## src/rtl/fp32_mul_result_queue.sv

```systemverilog
// Result queue behind the fp32 multiplier: IEEE exception fix-up, valid/ready FIFO, sticky flags.
// Define FPMUL_RESULT_STATS_EN to add saturating overflow/underflow event counters.
module fp32_mul_result_queue #(
    parameter  int DEPTH = 4,
    localparam int AW    = $clog2(DEPTH)
) (
    input  logic          clk,
    input  logic          rst,
    input  logic          in_valid,
    output logic          in_ready,
    input  logic [31:0]   in_result,
    input  logic          in_overflow,
    input  logic          in_underflow,
    output logic          out_valid,
    input  logic          out_ready,
    output logic [31:0]   out_data,
    output logic [1:0]    out_flags,
    output logic          sticky_ovf,
    output logic          sticky_unf,
    input  logic          flag_clear,
    output logic [AW:0]   count
`ifdef FPMUL_RESULT_STATS_EN
    ,
    output logic [15:0]   ovf_cnt,
    output logic [15:0]   unf_cnt
`endif
);

    logic [33:0]   mem [DEPTH];
    logic [AW-1:0] wr_ptr;
    logic [AW-1:0] rd_ptr;
    logic [31:0]   fixed_data;
    logic          push;
    logic          pop;

    assign in_ready  = (count != (AW+1)'(DEPTH));
    assign out_valid = (count != '0);
    assign push      = in_valid & in_ready;
    assign pop       = out_valid & out_ready;

    // NOTE: every always_comb output gets a default first so no path can infer a latch.
    always_comb begin
        fixed_data = in_result;
        if (in_overflow) begin
            fixed_data = {in_result[31], 8'hFF, 23'h0};
        end else if (in_underflow) begin
            fixed_data = {in_result[31], 31'h0};
        end
    end

    // NOTE: the storage array has no reset; out_valid gates the head so stale words never escape.
    always_ff @(posedge clk) begin
        if (push) begin
            mem[wr_ptr] <= {in_overflow, in_underflow, fixed_data};
        end
    end

    assign out_data  = out_valid ? mem[rd_ptr][31:0]  : 32'h0;
    assign out_flags = out_valid ? mem[rd_ptr][33:32] : 2'b00;

    // NOTE: sequential state uses non-blocking assignments so all registers update together.
    always_ff @(posedge clk or posedge rst) begin
        if (rst) begin
            wr_ptr <= '0;
            rd_ptr <= '0;
            count  <= '0;
        end else begin
            if (push) begin
                wr_ptr <= wr_ptr + AW'(1);
            end
            if (pop) begin
                rd_ptr <= rd_ptr + AW'(1);
            end
            if (push && !pop) begin
                count <= count + (AW+1)'(1);
            end else if (pop && !push) begin
                count <= count - (AW+1)'(1);
            end
        end
    end

    // A setting push outranks flag_clear so no event is lost in the clear cycle.
    always_ff @(posedge clk or posedge rst) begin
        if (rst) begin
            sticky_ovf <= 1'b0;
            sticky_unf <= 1'b0;
        end else begin
            if (push && in_overflow) begin
                sticky_ovf <= 1'b1;
            end else if (flag_clear) begin
                sticky_ovf <= 1'b0;
            end
            if (push && in_underflow) begin
                sticky_unf <= 1'b1;
            end else if (flag_clear) begin
                sticky_unf <= 1'b0;
            end
        end
    end

`ifdef FPMUL_RESULT_STATS_EN
    // Counters are the opposite of the sticky bits: clear outranks an increment.
    always_ff @(posedge clk or posedge rst) begin
        if (rst) begin
            ovf_cnt <= 16'h0;
            unf_cnt <= 16'h0;
        end else if (flag_clear) begin
            ovf_cnt <= 16'h0;
            unf_cnt <= 16'h0;
        end else begin
            if (push && in_overflow && ovf_cnt != 16'hFFFF) begin
                ovf_cnt <= ovf_cnt + 16'h1;
            end
            if (push && in_underflow && unf_cnt != 16'hFFFF) begin
                unf_cnt <= unf_cnt + 16'h1;
            end
        end
    end
`endif

endmodule

```

## config.mk

```make
export PLATFORM = asap7
export DESIGN_NAME = fp32_mul_result_queue
export DESIGN_NICKNAME = d
export VERILOG_FILES = /design/src/rtl/fp32_mul_result_queue.sv
export SDC_FILE = /design/constraint.sdc
export NUM_CORES = 1
export LEC_CHECK = 0
export ABC_AREA = 1
export BUFFER_PORTS_ARGS = -buffer_cell BUFx4_ASAP7_75t_R
export CORE_MARGIN = 1
export CORE_UTILIZATION = 23
export CORNER = TC
export DETAILED_ROUTE_END_ITERATION = 8
export PLACE_DENSITY = 0.43
export SLEW_MARGIN = 20
export SYNTH_ARGS = -nofsm -noshare
export SYNTH_HDL_FRONTEND = slang
export SYNTH_SLANG_ARGS = --single-unit
```

## constraint.sdc

```tcl
# times in ps, capacitances in fF
create_clock -name clk -period 570 [get_ports clk]
set_input_delay 28.5 -clock clk [delete_from_list [all_inputs] [get_ports clk]]
set_output_delay 28.5 -clock clk [all_outputs]
set_load 2 [all_outputs]
```

Word level (Yosys, flattened, before mapping)
Memories as Yosys holds them, arrays and structs flattened.
Index checks and enable logic that the tools add are counted.
{"block": "totals", "ff_bits": 9, "mem_count": 1, "ramBits": 136}
{"block": "classes", "n_eq_ne": 1, "n_mux": 11, "bitwise": 2, "n_reduce_logical": 10, "add_sub_neg": 4}
{"name": "mem", "depth": 4, "word_bits": 34, "rd": 1, "rd_ports_with_merged_regs": 0, "write_ports": 1, "line": "29", "rtl": "logic [33:0] mem [DEPTH];"}
{"operator": "two-way mux 31 bit", "n": 2}
{"operator": "two-way mux 32 bit", "n": 1}
{"operator": "two-way mux 3 bit", "n": 2}
{"operator": "nonzero test 2 bit", "n": 3}
{"operator": "two-way mux 1 bit", "n": 5}
{"operator": "adder 2 x 1 -> 2 bit, second input constant", "n": 2}
{"operator": "logical AND 1 bit", "n": 4}
{"operator": "adder 3 x 1 -> 3 bit, second input constant", "n": 1}
{"operator": "!= test 3 bit, second input constant", "n": 1}
{"operator": "nonzero test 3 bit", "n": 1}
{"operator": "subtractor 3 x 1 -> 3 bit, second input constant", "n": 1}
{"operator": "AND 1 bit", "n": 2}
{"operator": "logical NOT 1 bit", "n": 2}
{"operator": "two-way mux 2 bit", "n": 1}

Logic depth before layout (Yosys ltp)
Gate-level depths: netlist (run 1).
{"block": "logic_depth", "depth_word": 6, "mapped_depth": 7}

Least setup slack after synthesis (run 1)
Ideal clock, no wire load.
{"block": "synth_timing", "path_kind": "register -> register", "start": "register count[1]", "end": "memory mem[1][23]", "slack_ps": 297.3, "stages_incl_launch_ff": 8, "period_less_slack_ps": 272.7, "required_time_ps": 548.9, "t_arrival_ps": 251.7, "setup_ps": 21.1, "path_cell_list": "DFFASRHQNx1 > NAND2x2 > OAI21x1 > NOR2x2 > BUFx6f > BUFx6f > AO21x1 > OAI21x1"}
{"block": "synth_between", "elab_chain_len": 4}
{"element": "from (decl)", "line": "21", "rtl": "output logic [AW:0] count"}
{"element": "from (signal assigned)", "line": "75", "rtl": "count <= count + (AW+1)'(1);"}
{"element": "from (signal assigned)", "line": "77", "rtl": "count <= count - (AW+1)'(1);"}
{"element": "!= test 3 bit", "line": "36", "rtl": "assign in_ready = (count != (AW+1)'(DEPTH));"}
{"element": "AND 1 bit", "line": "38", "rtl": "assign push = in_valid & in_ready;"}
{"element": "two-way mux 1 bit", "line": "53", "rtl": "if (push) begin"}
{"element": "two-way mux 1 bit (not written as such)", "line": "54", "rtl": "mem[wr_ptr] <= {in_overflow, in_underflow, fixed_data};"}
{"element": "to (decl)", "line": "29"}
No other way between the ends.

Final worst setup path (run 1)
{"block": "layout_timing", "start": "register count[1]", "end": "output out_data[19]"}
{"block": "layout_between", "elab_chain_len": 2}
{"element": "nonzero test 3 bit", "line": "37", "rtl": "assign out_valid = (count != '0);"}
{"element": "two-way mux 32 bit", "line": "58", "rtl": "assign out_data = out_valid ? mem[rd_ptr][31:0] : 32'h0;"}
{"element": "to (decl)", "line": "16", "rtl": "output logic [31:0] out_data,"}
No other way between the ends.

==> results.toml, run 1 <==
[floorplanning]
rows = 78
dieArea_sq_um = 538.4
ios = 80
coreArea_sq_um = 445.8
die_y_um = 23.20
initial_core_util = 0.2319
die_w_um = 23.20

[power_and_ir_drop]
ir_drop_v = 0.004383
cellPowerDensity_mw_per_mm2 = 16700
p_leak_uw = 0.09831

[logic_synthesis]
synth_warnings = 1
synth_cell_types = 26
ys.flop_type = "DFFHQNx1"
ys_ff_latch = 145
synth_area_sq_um = 103.4
async_reset_ff_frac = 0.06207
syn_avg_cell_area_sq_um = 0.1331
yosysSeqAreaShare = 0.4165
postSynthCellCount = 777

[critical_path]
cp_data_arrival_time_ps = 409
worst-path-buf-inv = 3
crit_path_max_incr_delay_ps = 85
crit-reg2reg-capture = "mem[1][3]$_DFFE_PP_"
rr_worst_depth = 6
setup.worst_path.end_class = "output port"
crit_path_top_delay_cell = "DFFASRHQNx1"
cp_cell_sequence = "AND2x2 -> NAND2x1 -> INVx2 -> BUFx6f -> AOI21x1 -> BUFx4"
rrSetupSlack_ps = 180
crit_family = "buffers and inverters"
required_ps = 542
start_kind = "flop"
reg2reg_from = "count[1]$_DFFE_PP0P_"
worstPathMaxFanout = 21
path_class = "flop to output port"

[cts]
cts_setup_buffers = 0
cts_tree = "built"
cts_resized = 0
htreeDepth = 4
ctsLongestPathBuffers = 2
path_clk_slew_ps = 17
root_buffer = "BUFx4"
cts_buffers = 17
numClockSinks = 145
clk_latency_ps = 85

[sta]
worstMarginPinSlew_ps = 254.8
period_share = 0.7681
fin_crit_ps = 437.8
hold_viol = 0
finalSetupViolations = 0
maxSlewViolCount = 0
rsz0062_at_grt = "no"
fin_worst_skew_ps = 5.432
finalSetupTns_ps = 0
fmax_mhz = 2284
slew_headroom = 0.2038

[route]
avgRoutedWirePerCell_um = 2.689
first_iter_violations = 124
via_count = 7585
ant_nets = 0
wl_mm = 2.789
drc = 0
first_pass_iters = 4
via_per_inst = 7.314

[finish]
fin_nets = 907
multi_input_area_sq_um = 51.55
drive_gt1_frac = 0.2168
antenna_cells = 0
syn2layout_area_growth_pct = 17.03
fin_area_sq_um = 121.0
seqCellArea_sq_um = 43.07
fillers = 2048

[placement]
dp_hpwl_mm = 1.619
io_buffers = 79
gp_congestion = 0.5103
dpl_cell_area_sq_um = 111.2

[global_route]
grt_pass1_vias = 7133
grt_start_max_net_pins = 69
track_usage = 0.06363
grt_pass1_wl_mm = 4.171
overflow = 0

[min_path]
worstHoldStart = "in_result[28]"
hold_class = "input port to flop"
worstHoldPathCells = 4
whs_endpoint = "mem[3][28]$_DFFE_PP_"

[run]
cap_viol_max_count = 0

[run_status]
outcome = "completed"
[how the worst max path moves through the flow]
stage	slack, ps	depth (start not counted)	to	start
floorplan	297	7	mem[1][23]$_DFFE_PP_	count[1]$_DFFE_PP0P_
global placement	188	6	mem[1][4]$_DFFE_PP_	count[1]$_DFFE_PP0P_
detailed placement	185	6	mem[1][4]$_DFFE_PP_	count[1]$_DFFE_PP0P_
CTS	123	6	out_data[19]	count[1]$_DFFE_PP0P_
global route	104	6	out_data[19]	count[1]$_DFFE_PP0P_
finish	132	6	out_data[19]	count[1]$_DFFE_PP0P_
[cell usage in the layout (no fill, tap or decap)]
cell	count
AND2x2	1
OR5x1	1
BUFx10	21
INVx6	1
NAND3x1	3
OAI21x1	77
XOR2x2	6
BUFx4	80
AO32x1	2
OR2x2	1
AOI21x1	106
BUFx3	11
INVx1	42
NOR2x2	1
NAND2x1	10
INVx5	1
NOR3x1	1
INVx3	5
DFFHQNx1	136
DFFASRHQNx1	9
NAND2x2	3
BUFx6f	3
BUFx24	3
INVx2	5
BUFx2	49
AND4x1	62
OR3x1	25
NOR2x1	3
TIEHIx1	9
AO21x1	204
[stage by stage]
step / util / hold WS (ps) / worst slack [ps] / std cells / power (uW)
after CTS: 0.2711 / 0.6554 / 123.3 / 1035 / 2046
after global placement: 0.2493 / 51.72 / 188.1 / 956 / 1696
after floorplan: - / 26.09 / 297.3 / 785 / 1479
after global routing: 0.2715 / 0.1891 / 104.1 / 1037 / 2108
after detailed placement: 0.2493 / 52.20 / 185.4 / 956 / 1700
final: 0.2715 / 5.964 / 132.2 / 1037 / 2021
[worst register-to-register path: stages (launching register included)]
cell and delay, ps:
DFFASRHQNx1 85, NAND2x2 23, OAI21x1 34, NOR2x2 80, NAND2x2 57, BUFx6f 47
OAI21x1 45
[cells by family (layout without fill, tap and decap cells)]
group,after synthesis,in the layout,share of synthesized area
and+or+nand+nor,111,111,0.1080
xor gates and xnor gates,6,6,0.009306
other,1,9,0.0004230
buffers and inverters,125,221,0.08446
DFF,145,145,0.4165
AOI/OAI and AO/OA,389,389,0.3813
[registers in the layout, indices dropped and copies added, names as in the netlist]
name        flops
count           3
sticky_unf      1
rd_ptr          2
sticky_ovf      1
mem           136
wr_ptr          2
[cell usage after synthesis (3+ instances only)]
master,count,area share
NAND2x2,3,0.0042
BUFx4f,3,0.0034
AND4x1,62,0.061
DFFHQNx1,136,0.38
OAI21x1,77,0.087
AO21x1,204,0.17
NOR2x1,3,0.0025
AOI21x1,106,0.12
DFFASRHQNx1,9,0.033
OR3x1,25,0.021
BUFx12f,3,0.0076
BUFx3,8,0.0068
BUFx2,62,0.044
NAND3x1,3,0.0047
XOR2x2,6,0.0093
NAND2x1,10,0.0085
INVx1,45,0.019
[metal layers]
layer | up-vias | wire length (um) | track usage
M2 | 4289 | 1263 | 0.1587
M6 | 0 | 0 | 0
M3 | 304 | 1305 | 0.1194
M4 | 54 | 168 | 0.01945
M7 | - | 0 | 0
M5 | 0 | 51 | 0.01388
M1 | 2938 | - | -
[cell type report]
type	instances	share of cell area
clock buffers	25	0.04711
clock inverters	7	0.004819
well taps	156	0.03759
multi-input cells	506	0.4260
flip-flops and latches	145	0.3559
repair buffers	142	0.1077
inverters	47	0.01759
tie cells	9	0.003253
[report_power, final]
group | total, uW | internal (uW) | switching [uW]
sequential | 690 | 592 | 97.8
combinational | 985 | 447 | 538
clock | 345 | 217 | 128
total | 2020 | 1260 | 764
[timing repair]
item,in CTS,in global routing
hold buffers,47,2
setup endpoints to repair,0,0
endpoints found under the hold margin,78,6
Note: power is estimated with default switching activity, not from simulation.
==> run 2, diff against run 1 <==
- PLACE_DENSITY: 0.43 -> 0.44
- clock period: 570 -> 370 ps (I/O delays scaled with it)
==> run 2 against run 1 <==
Global-route usage up 0.19 points; sequential cell count unchanged; combinational power up 60%; routed wire length up 3.5%; non-clock buffer count up 37; worst hold slack worse by 2.5 ps; design area up 2.8%; clock skew about the same; count of clock-buffer cells in the layout up 1; clock power up 55%; highest routed layer unchanged.
==> results.toml, run 2 (synthesized netlist as in run 1, its figures left out) <==
[run_status]
outcome = "completed"

[sta]
slew_headroom = 0.4540
hold_viol = 0
finalSetupTns_ps = 0
finalSetupViolations = 0
period_share = 0.9544
fmax_mhz = 2832
timing.final.ws_setup_ps = 16.88
fin_worst_skew_ps = 5.453
worstMarginPinSlew_ps = 174.7
maxSlewViolCount = 0
fin_crit_ps = 353.1

[critical_path]
worst-path-buf-inv = 2
cp_data_arrival_time_ps = 335
cpMostUsedCell = "AO21x1"
setup.worst_path.end_class = "output port"
worstPathMaxFanout = 68
crit_path_top_delay_cell = "DFFASRHQNx1"
path_class = "flop to output port"
rr_worst_depth = 7
start_kind = "flop"
crit_path_max_incr_delay_ps = 73
rrSetupSlack_ps = 48
required_ps = 352
cp.depth = 5
cp_cell_sequence = "BUFx8 -> AO21x1 -> AO21x1 -> AOI21x1 -> BUFx4"
crit_family = "buffers and inverters"

[finish]
antenna_cells = 0
fin_nets = 944
syn2layout_area_growth_pct = 20.29
fin_area_sq_um = 124.4
layout_commonest_cell = "AO21x1"
top_register = "mem"
final_cells = 1072
final_cell_mix = "204 x AO21x1, 136 x DFFHQNx1, 106 x AOI21x1"
largest_register_ffs = 136
reg.largest.list = "mem x136, count x3"
drive_gt1_frac = 0.2467

[cts]
ctsLongestPathBuffers = 2
clk_latency_ps = 86
htreeDepth = 4
path_clk_slew_ps = 17
root_buffer = "BUFx4"
cts_tree = "built"
cts_buffers = 17
numClockSinks = 145

[placement]
gp_congestion = 0.5143
pre_cts_slack_ps = 49.61
placed_cells = 964
dp_hpwl_mm = 1.679
dpl_cell_area_sq_um = 112.1
io_buffers = 79

[floorplanning]
ios = 80
die_y_um = 23.20
rows = 78
die_w_um = 23.20
coreArea_sq_um = 445.8
dieArea_sq_um = 538.4
initial_core_util = 0.2319

[route]
via_count = 7849
avgRoutedWirePerCell_um = 2.693
wl_m2_mm = 1.256
first_iter_violations = 96
via_per_inst = 7.322
wl_mm = 2.887
drc = 0
wl_m3_mm = 1.406
ant_nets = 0
routed.top_layer = "M5"
wl_m4_um = 170
first_pass_iters = 3

[power_and_ir_drop]
p_leak_uw = 0.1027
ir_drop_v = 0.006493
cellPowerDensity_mw_per_mm2 = 25510
finalPower_uw = 3173

[run]
cap_viol_max_count = 0

[global_route]
track_usage = 0.06554
grt_pass1_vias = 7418
grt_start_max_net_pins = 69
overflow = 0
grt_pass1_wl_mm = 4.264

[min_path]
hold_class = "input port to flop"
worstHoldPathCells = 5
==> run 2: final cells by class <==
cell class / instances / area (sq um)
clock buffers: 26 / 5.919
tie cells: 9 / 0.3937
repair buffers: 179 / 16.42
multi-input cells: 506 / 51.55
clock inverters: 4 / 0.2916
fillers: 2037 / 321.4
well taps: 156 / 4.549
flip-flops and latches: 145 / 43.07
inverters: 47 / 2.187
==> run 2: report_power, final <==
group          internal, uW  switching [uW]
logic                   728             852
registers               913             146
clock network           342             192
total                  1980            1190
==> run 2: stage by stage <==
step                        util  hold slack [ps]
after global placement    0.2516            50.00
after detailed placement  0.2516            49.53
after CTS                 0.2771          0.08870
after global routing      0.2790           0.5132
after floorplan                -            16.09
final                     0.2790            3.514
==> run 2: worst paths after layout <==
| check | from | to |
|---|---|---|
| max in group asynchronous | rst | wr_ptr[0]$_DFFE_PP0P_ |
| min in group asynchronous | rst | count[0]$_DFFE_PP0P_ |
| hold reg to reg | mem[2][4]$_DFFE_PP_ | mem[2][4]$_DFFE_PP_ |
| setup / recovery | rd_ptr[1]$_DFFE_PP0P_ | out_data[28] |
| setup reg to reg | count[0]$_DFFE_PP0P_ | mem[3][32]$_DFFE_PP_ |
| hold / removal | in_result[15] | mem[3][15]$_DFFE_PP_ |
==> run 2: per-layer routing <==
metal / GRT usage / vias up
M1: - / 3010
M2: 0.1542 / 4462
M5: 0.01388 / 0
M6: 0 / 0
M4: 0.01909 / 60
M3: 0.1317 / 317
M7: 0 / -
==> run 2: worst min-delay path, cell delays in order <==
cell and delay (ps):
BUFx2 15, BUFx4 24, INVx1 11, OR3x1 26, OAI21x1 11
==> run 2: what timing repair did <==
item	CTS	global route
setup buffers	2	7
hold endpoints to repair	96	2
hold buffers	67	2
endpoints found under the setup margin	34	21
gates resized for setup	7	4
==> run 3, diff against run 2 <==
- SETUP_SLACK_MARGIN: unset -> 20.0
==> run 3 against run 2 <==
Non-clock buffer count stayed put; power is 0.61% higher; cell count barely moved; design area up 0.33%; clock skew barely moved; maximum frequency grew 5.5%; register-to-register slack lost 4 ps.
==> results.toml, run 3 (synthesized netlist as in run 1, its figures left out) <==
[run_status]
outcome = "completed"

[critical_path]
worstPathMaxFanout = 36
cp_data_arrival_time_ps = 316
startpoint = "rd_ptr[0]$_DFFE_PP0P_"
rr_worst_depth = 7
crit-reg2reg-capture = "mem[3][32]$_DFFE_PP_"
rrSetupSlack_ps = 43
reg2reg_from = "count[0]$_DFFE_PP0P_"
start_kind = "flop"
path_class = "flop to output port"
setup.worst_path.end_class = "output port"
worstSetupEndpoint = "out_data[16]"
required_ps = 352

[cts]
cts_tree = "built"
clk_latency_ps = 86
ctsLongestPathBuffers = 2
cts_buffers = 17
numClockSinks = 145
path_clk_slew_ps = 16
root_buffer = "BUFx4"
htreeDepth = 4

[floorplanning]
dieArea_sq_um = 538.4
die_y_um = 23.20
rows = 78
ios = 80
die_w_um = 23.20
coreArea_sq_um = 445.8
initial_core_util = 0.2319

[global_route]
overflow = 0
track_usage = 0.06696
grt_start_max_net_pins = 65
grt_pass1_vias = 7455
grt_pass1_wl_mm = 4.337

[finish]
top_register = "mem"
fin_nets = 945
layout_commonest_cell = "AO21x1"
final_cell_mix = "204 x AO21x1, 136 x DFFHQNx1, 106 x AOI21x1"
fin_area_sq_um = 124.8
drive_gt1_frac = 0.2486
fillers = 2038
seqCellArea_sq_um = 43.07
fin_util = 0.2799
final_cells = 1073
syn2layout_area_growth_pct = 20.69
reg.largest.list = "mem x136, count x3"
multi_input_area_sq_um = 51.67
antenna_cells = 0
largest_register_ffs = 136

[route]
ant_nets = 0
drc = 0
via_per_inst = 7.404
via_count = 7944
first_iter_violations = 86
wl_mm = 2.960
avgRoutedWirePerCell_um = 2.759
first_pass_iters = 4

[sta]
fin_worst_skew_ps = 5.428
rsz0062_at_grt = "yes"
finalSetupTns_ps = 0
worstMarginPinSlew_ps = 174.3
fmax_mhz = 2988
maxSlewViolCount = 0
finalSetupViolations = 0
fin_crit_ps = 334.7
hold_viol = 0
period_share = 0.9047
slew_headroom = 0.4552

[power_and_ir_drop]
ir_drop_v = 0.007068
cellPowerDensity_mw_per_mm2 = 25580
p_leak_uw = 0.1033

[placement]
placed_cells = 964
dp_hpwl_mm = 1.679
gp_congestion = 0.5143
dpl_cell_area_sq_um = 112.1
io_buffers = 79

[min_path]
hold_class = "input port to flop"

[run]
cap_viol_max_count = 0
==> run 3: cell types whose count changed in the layout (fill, tap and decap cells not counted), sizes merged <==
cell and delta:
INV +1
==> run 3: metal layers <==
metal / wire (um) / GRT usage / vias to the layer above
M6: 0 / 0 / 0
M2: 1266 / 0.1570 / 4520
M7: 0 / 0 / -
M1: - / - / 3012
M3: 1444 / 0.1346 / 353
M4: 195 / 0.02032 / 59
M5: 53 / 0.01388 / 0
==> run 3: how the worst min path moves through the flow <==
stage	start	endpoint	slack, ps	cells past startpoint
2_1_floorplan	rst	count[0]$_DFFE_PP0P_	16	1
3_3_place_gp	rst	count[0]$_DFFE_PP0P_	50	2
3_5_place_dp	rst	count[0]$_DFFE_PP0P_	50	2
4_1_cts	in_result[18]	mem[3][18]$_DFFE_PP_	0.09	5
5_1_grt	in_result[11]	mem[3][11]$_DFFE_PP_	0.5	5
6_report	in_result[1]	mem[3][1]$_DFFE_PP_	3	5
==> run 3: worst max-delay path, cell delays in order, from the launching register on <==
cell	delay, ps
DFFASRHQNx1	68
BUFx5	54
AO21x1	32
AO21x1	24
AOI21x1	16
BUFx4	30
==> run 3: cell type report <==
type,count,share of cell area
inverter,47,0.01764
clock inverter,4,0.002337
sequential,145,0.3451
tap,156,0.03645
timing repair buffer,179,0.1333
timing repair inverter,1,0.0004673
multi-input combinational,506,0.4141
tie,9,0.003155
clock buffer,26,0.04744
==> run 3: what timing repair did <==
item	in CTS	in global routing
gates cloned	2	0
resized for setup	15	6
setup buffers	8	0
hold buffers	67	2
endpoints found under the setup margin	34	32
endpoints found under the hold margin	96	2
==> run 3: report_power, final <==
group / total [uW] / switching [uW] / internal (uW)
clock: 535 / 193 / 342
sequential: 1060 / 146 / 913
combinational: 1600 / 863 / 735
total: 3190 / 1200 / 1990
==> run 3: per-stage QoR <==
stage                     hold slack [ps]  setup WS, ps  power, uW
after global placement              50.00         46.39       2636
final                               3.310         35.27       3192
after floorplan                     16.09         97.26       2279
after global routing               0.5132         19.04       3321
after detailed placement            49.53         49.61       2639
after CTS                         0.08870         20.07       3217
